===== config.mk =====
export PLATFORM = ihp-sg13g2
export DESIGN_NAME = countdown_timer
export DESIGN_NICKNAME = d
export VERILOG_FILES = /design/src/rtl/timer_pkg.sv /design/src/rtl/bcd_digit_dec.sv /design/src/rtl/countdown_timer.sv
export SDC_FILE = /design/constraint.sdc
export NUM_CORES = 1
export LEC_CHECK = 0
export BUFFER_PORTS_ARGS = -buffer_cell sg13g2_buf_2
export CORE_AREA = 35 35 98 101
export CTS_BUF_LIST = sg13g2_buf_4
export DETAILED_ROUTE_END_ITERATION = 8
export DIE_AREA = 0 0 133 136
export MAX_ROUTING_LAYER = Metal4
export PLACE_DENSITY = 0.67
export SKIP_LAST_GASP = 1
export SLEW_MARGIN = 20
export SYNTH_ARGS = -nofsm -noshare
export SYNTH_HDL_FRONTEND = slang
export SYNTH_SLANG_ARGS = --single-unit

===== constraint.sdc =====
create_clock -name i_clk -period 1.35 [get_ports i_clk]
set_input_delay 0.27 -clock i_clk [delete_from_list [all_inputs] [get_ports i_clk]]
set_output_delay 0.27 -clock i_clk [all_outputs]
set_load 0.01 [all_outputs]

===== src/rtl/timer_pkg.sv =====
// Shared types and constants for the BCD countdown timer.
package timer_pkg;

  typedef enum logic [1:0] {
    StIdle   = 2'd0,
    StRun    = 2'd1,
    StPaused = 2'd2,
    StDone   = 2'd3
  } state_e;

  localparam logic [3:0] BCD_MAX = 4'd9;

  // Clamp a non-BCD nibble to the largest legal digit.
  function automatic logic [3:0] bcd_sat(input logic [3:0] digit);
    return (digit > BCD_MAX) ? BCD_MAX : digit;
  endfunction

endpackage


===== src/rtl/bcd_digit_dec.sv =====
// Combinational single-digit BCD decrement with borrow; invalid inputs read as 9.
module bcd_digit_dec
  import timer_pkg::*;
(
  input  logic [3:0] i_digit_in,
  input  logic       i_borrow_in,
  output logic [3:0] o_digit_out,
  output logic       o_borrow_out
);

  logic [3:0] w_sat;

  always_comb begin
    w_sat        = bcd_sat(i_digit_in);
    o_digit_out  = w_sat;
    o_borrow_out = 1'b0;
    if (i_borrow_in) begin
      if (w_sat == 4'd0) begin
        o_digit_out  = BCD_MAX;
        o_borrow_out = 1'b1;
      end else begin
        o_digit_out = w_sat - 4'd1;
      end
    end
  end

endmodule


===== src/rtl/countdown_timer.sv =====
// Loadable multi-digit BCD down-counter with prescaled decrement, start/pause/load
// controls and a one-cycle expiry pulse.
module countdown_timer
  import timer_pkg::*;
#(
  parameter int unsigned DIGITS   = 2,
  parameter int unsigned PRESCALE = 4
) (
  input  logic                  i_clk,
  input  logic                  i_reset,
  input  logic                  i_load,
  input  logic [4*DIGITS-1:0]   i_load_val,
  input  logic                  i_start,
  input  logic                  i_pause,
  output logic [4*DIGITS-1:0]   o_d,
  output logic                  o_running,
  output logic                  o_zero_tick
);

  localparam int unsigned W    = 4 * DIGITS;
  localparam int unsigned PreW = (PRESCALE > 1) ? $clog2(PRESCALE) : 1;
  localparam logic [PreW-1:0] PreLast = PreW'(PRESCALE - 1);

  state_e          r_state, w_state_nxt;
  logic [W-1:0]    r_d, w_d_nxt;
  logic [PreW-1:0] r_pre, w_pre_nxt;
  logic            r_zero_tick, w_zero_tick_nxt;

  logic [W-1:0]    w_d_dec;
  logic [W-1:0]    w_d_sat;
  logic [DIGITS:0] w_borrow;
  logic            w_d_zero;
  logic            w_dec_zero;
  logic            w_can_dec;
  logic            w_go;

  // Digit 0 always borrows; the chain result is only used on a decrement edge.
  assign w_borrow[0] = 1'b1;

  for (genvar g = 0; g < DIGITS; g++) begin : g_dig
    bcd_digit_dec u_dec (
      .i_digit_in  (r_d[4*g +: 4]),
      .i_borrow_in (w_borrow[g]),
      .o_digit_out (w_d_dec[4*g +: 4]),
      .o_borrow_out(w_borrow[g+1])
    );
    assign w_d_sat[4*g +: 4] = bcd_sat(i_load_val[4*g +: 4]);
  end

  // A borrow out of the top digit means the count was already zero.
  assign w_can_dec  = ~w_borrow[DIGITS];
  assign w_d_zero   = (r_d == '0);
  assign w_dec_zero = (w_d_dec == '0);
  assign w_go       = i_start && !i_pause && !w_d_zero;

  always_comb begin
    w_state_nxt     = r_state;
    w_d_nxt         = r_d;
    w_pre_nxt       = r_pre;
    w_zero_tick_nxt = 1'b0;

    if (i_load) begin
      w_d_nxt     = w_d_sat;
      w_pre_nxt   = '0;
      w_state_nxt = StIdle;
    end else begin
      case (r_state)
        StIdle, StPaused: begin
          if (w_go) begin
            w_state_nxt = StRun;
          end
        end
        StRun: begin
          if (i_pause) begin
            w_state_nxt = StPaused;
          end else if (r_pre == PreLast) begin
            w_pre_nxt = '0;
            if (w_can_dec) begin
              w_d_nxt = w_d_dec;
              if (w_dec_zero) begin
                w_zero_tick_nxt = 1'b1;
                w_state_nxt     = StDone;
              end
            end
          end else begin
            w_pre_nxt = r_pre + 1'b1;
          end
        end
        StDone: begin
          w_state_nxt = StDone;
        end
        default: begin
          w_state_nxt = StIdle;
        end
      endcase
    end
  end

  always_ff @(posedge i_clk) begin
    if (!i_reset) begin
      r_state     <= StIdle;
      r_d         <= '0;
      r_pre       <= '0;
      r_zero_tick <= 1'b0;
    end else begin
      r_state     <= w_state_nxt;
      r_d         <= w_d_nxt;
      r_pre       <= w_pre_nxt;
      r_zero_tick <= w_zero_tick_nxt;
    end
  end

  assign o_d         = r_d;
  assign o_running   = (r_state == StRun);
  assign o_zero_tick = r_zero_tick;

endmodule


==> metrics.md <==
| Metric | Value |
|---|---|
| CP max-delay cell | `nor3_1` |
| Clock transition at the registers of the reported paths | `~40 ps` |
| Number of global-route vias before repair | `between 800 and 900` |
| DR vias/cell | `just under 6` |
| Chip Height | `between 100 and 150 µm` |
| Final hold violation count | `0` |
| Type of the tightest min-delay check | `in -> reg` |
| # rows | `16` |
| Num CTS Buffers | `3` |
| Most common cell in the synthesized netlist | `dfrbpq_1` |
| Yosys cell types | `27` |
| Synth area leaders | `dfrbpq_1, o21ai_1, nor2_1` |
| Num Clock Sinks | `13` |
| Post-DP HPWL | `2900 µm` |
| Crit path max-delay family | `simple AND/OR/NAND/NOR gates` |
| Crit path required time | `roughly 1400 ps` |
| Area of the multi-input gates | `around 800 µm²` |
| F_max | `~900 MHz` |
| Max_cap viols | `0` |
| Routed wire per std cell | `24.5 µm` |
| Ys Warns | `1` |
| CTS resizes | `0` |
| RSZ-0062 raised after global routing | `false` |
| PortBufs | `22` |
| H-Tree Depth | `1` |
| Post-route DRC | `0` |
| Slew @ Worst Pin | `349 ps` |
| Clk buf depth | `2` |
| Global placer's final weighted congestion | `roughly 0.63` |
| CP Capture Type | `register` |
| Post-Synthesis Cell Area | `0.00152 mm²` |
| Max_slew headroom | `0.861` |
| Final nets | `160` |
| Final Setup Violations | `0` |
| Max-fanout violation count | `0` |
| CTS root buf | `buf_4` |
| First-pass GRT wire length | `roughly 5400 µm` |
| Latest clock arrival within the worst-skew pair | `about 180 ps` |
| Total GRT Usage | `0.0378` |
| Top post-synthesis cells by count | `dfrbpq_1, o21ai_1, nor2_1` |
| Number of synthesized register bits | `13` |
| Fin crit share | `0.844` |
| DIE AREA | `~0.018 mm²` |
| Sequential area share after synthesis | `0.420` |
| I/O pins | `23` |
| CORE AREA | `between 0.003 and 0.004 mm²` |
| Total power | `~0.83 mW` |
| Buffer and inverter count on the worst path | `1` |
| Gate Count Post-Synth | `around 110` |
| Mean Syn Cell Area | `around 14 µm²` |
| Worst R2R Setup Slack | `210 ps` |
| CP max FO | `8` |
| Leak Pwr | `roughly 130 nW` |
| Fill cells | `~240` |
| CP peak stage delay | `330 ps` |
| Area delta synth->final | `23.6%` |
| DRT antenna net count | `0` |
| TritonCTS clock tree | `done` |
| Sequential cell area | `roughly 640 µm²` |
| Final min period | `about 1100 ps` |
| Grt ovf | `0` |
| Fin Setup TNS | `0 ps` |
| ANT cells | `0` |
| CP Cell Sequence | `nor3_1 -> inv_1 -> a21oi_1 -> a22oi_1 -> a221oi_1` |
| Peak VDD IR | `approximately 2 mV` |
| Die Wd | `approximately 130 µm` |
| Largest net degree at the start of global routing | `9` |
| CP Data Arrival Time | `roughly 1200 ps` |
| Top-area cell type share of the netlist area | `0.420` |
| Pwr Density | `445 mW/mm²` |
| Drt total wl | `around 3600 µm` |
| Max-slew violations | `0` |
| Outcome | `finished clean` |
| WS Path Type | `reg -> reg` |
| Initial core utilization | `0.399` |
| First-iteration detailed-routing DRC count | `33` |
| CTS Hold Buffers Added | `0` |
| Initial DRT Pass Iterations | `4` |
| Top_reg_cell synth | `dfrbpq_1` |
| Initial antenna violation count | `0` |
| Detailed-route via count | `~870` |
| Share of layout cells above drive strength 1 | `0.192` |
| Top cell type by total area after synthesis | `dfrbpq_1` |
| Critical path startpoint category | `register` |
| Post-CTS Setup Inserts | `0` |
| Tap cells | `0` |
| Final Skew | `a little over 8 ps` |
==> where the power goes <==
part | switching (mW) | internal, mW
sequential | 0.0156 | 0.536
combinational | 0.0624 | 0.0486
clock | 0.0866 | 0.0843
total | 0.165 | 0.669
==> stage by stage <==
step	setup slack, ps	hold slack, ps	instance area [µm²]	std cells	util
finish	210	276	1870	146	0.493
detailed placement	149	357	1830	142	0.480
global route	131	284	1870	146	0.493
global placement	190	347	1830	142	0.480
CTS	218	270	1870	146	0.493
floorplan	265	317	1600	117	-
==> flip-flops by register name, summed over array words and instances (netlist names) <==
signal and flops:
r_pre 2, o_zero_tick 1, r_state 2, o_d 8
==> layer usage <==
metal   wire (µm)  vias to the layer above  GRT usage  part of all wire
Metal5          0                        -          -                 0
Metal4         93                        0          0             0.026
Metal3       1680                       26     0.0448              0.47
Metal2       1810                      388     0.0664              0.50
Metal1          -                      455          -                 -
==> final cells by class <==
type                            instances  share of cell area
Multi-Input combinational cell         82               0.438
Sequential cell                        13               0.340
Timing Repair Buffer                   27               0.126
Tie cell                               13              0.0503
Clock buffer                            3              0.0232
Inverter                                7              0.0203
Clock inverter                          1             0.00290
==> cell families (layout without fill, tap and decap cells) <==
kind of cell,Yosys count,in the layout,synth area share
muxes,1,1,0.0120
AOI/OAI and AO/OA,29,29,0.202
xor gates and xnor gates,4,4,0.0383
other,1,13,0.00478
buffers and inverters,9,38,0.0347
DFF,13,13,0.420
and+or+nand+nor,48,48,0.288
==> tightest hold or removal path, stage by stage <==
cell and delay [ps]:
buf_2 60, nand3_1 40, o21ai_1 50
==> placed cells by master (no fill, tap or decap), drive strengths merged, types with 5 or more instances in the layout <==
master and count:
a21oi 8, a221oi 5, and2 6, buf 30, dfrbpq 13, inv 8, nand2 6, nor2 12
o21ai 12, tiehi 13
==> worst paths after layout <==
check	end	cells past startpoint	start
worst max register to register	o_d[0]	5	o_d[0]
worst min register to register	r_state[1]	2	r_pre[1]
worst min-delay path	o_d[1]	3	i_load_val[1]
worst max-delay path	o_d[0]	5	o_d[0]
Note: power is estimated with default switching activity, not from simulation.
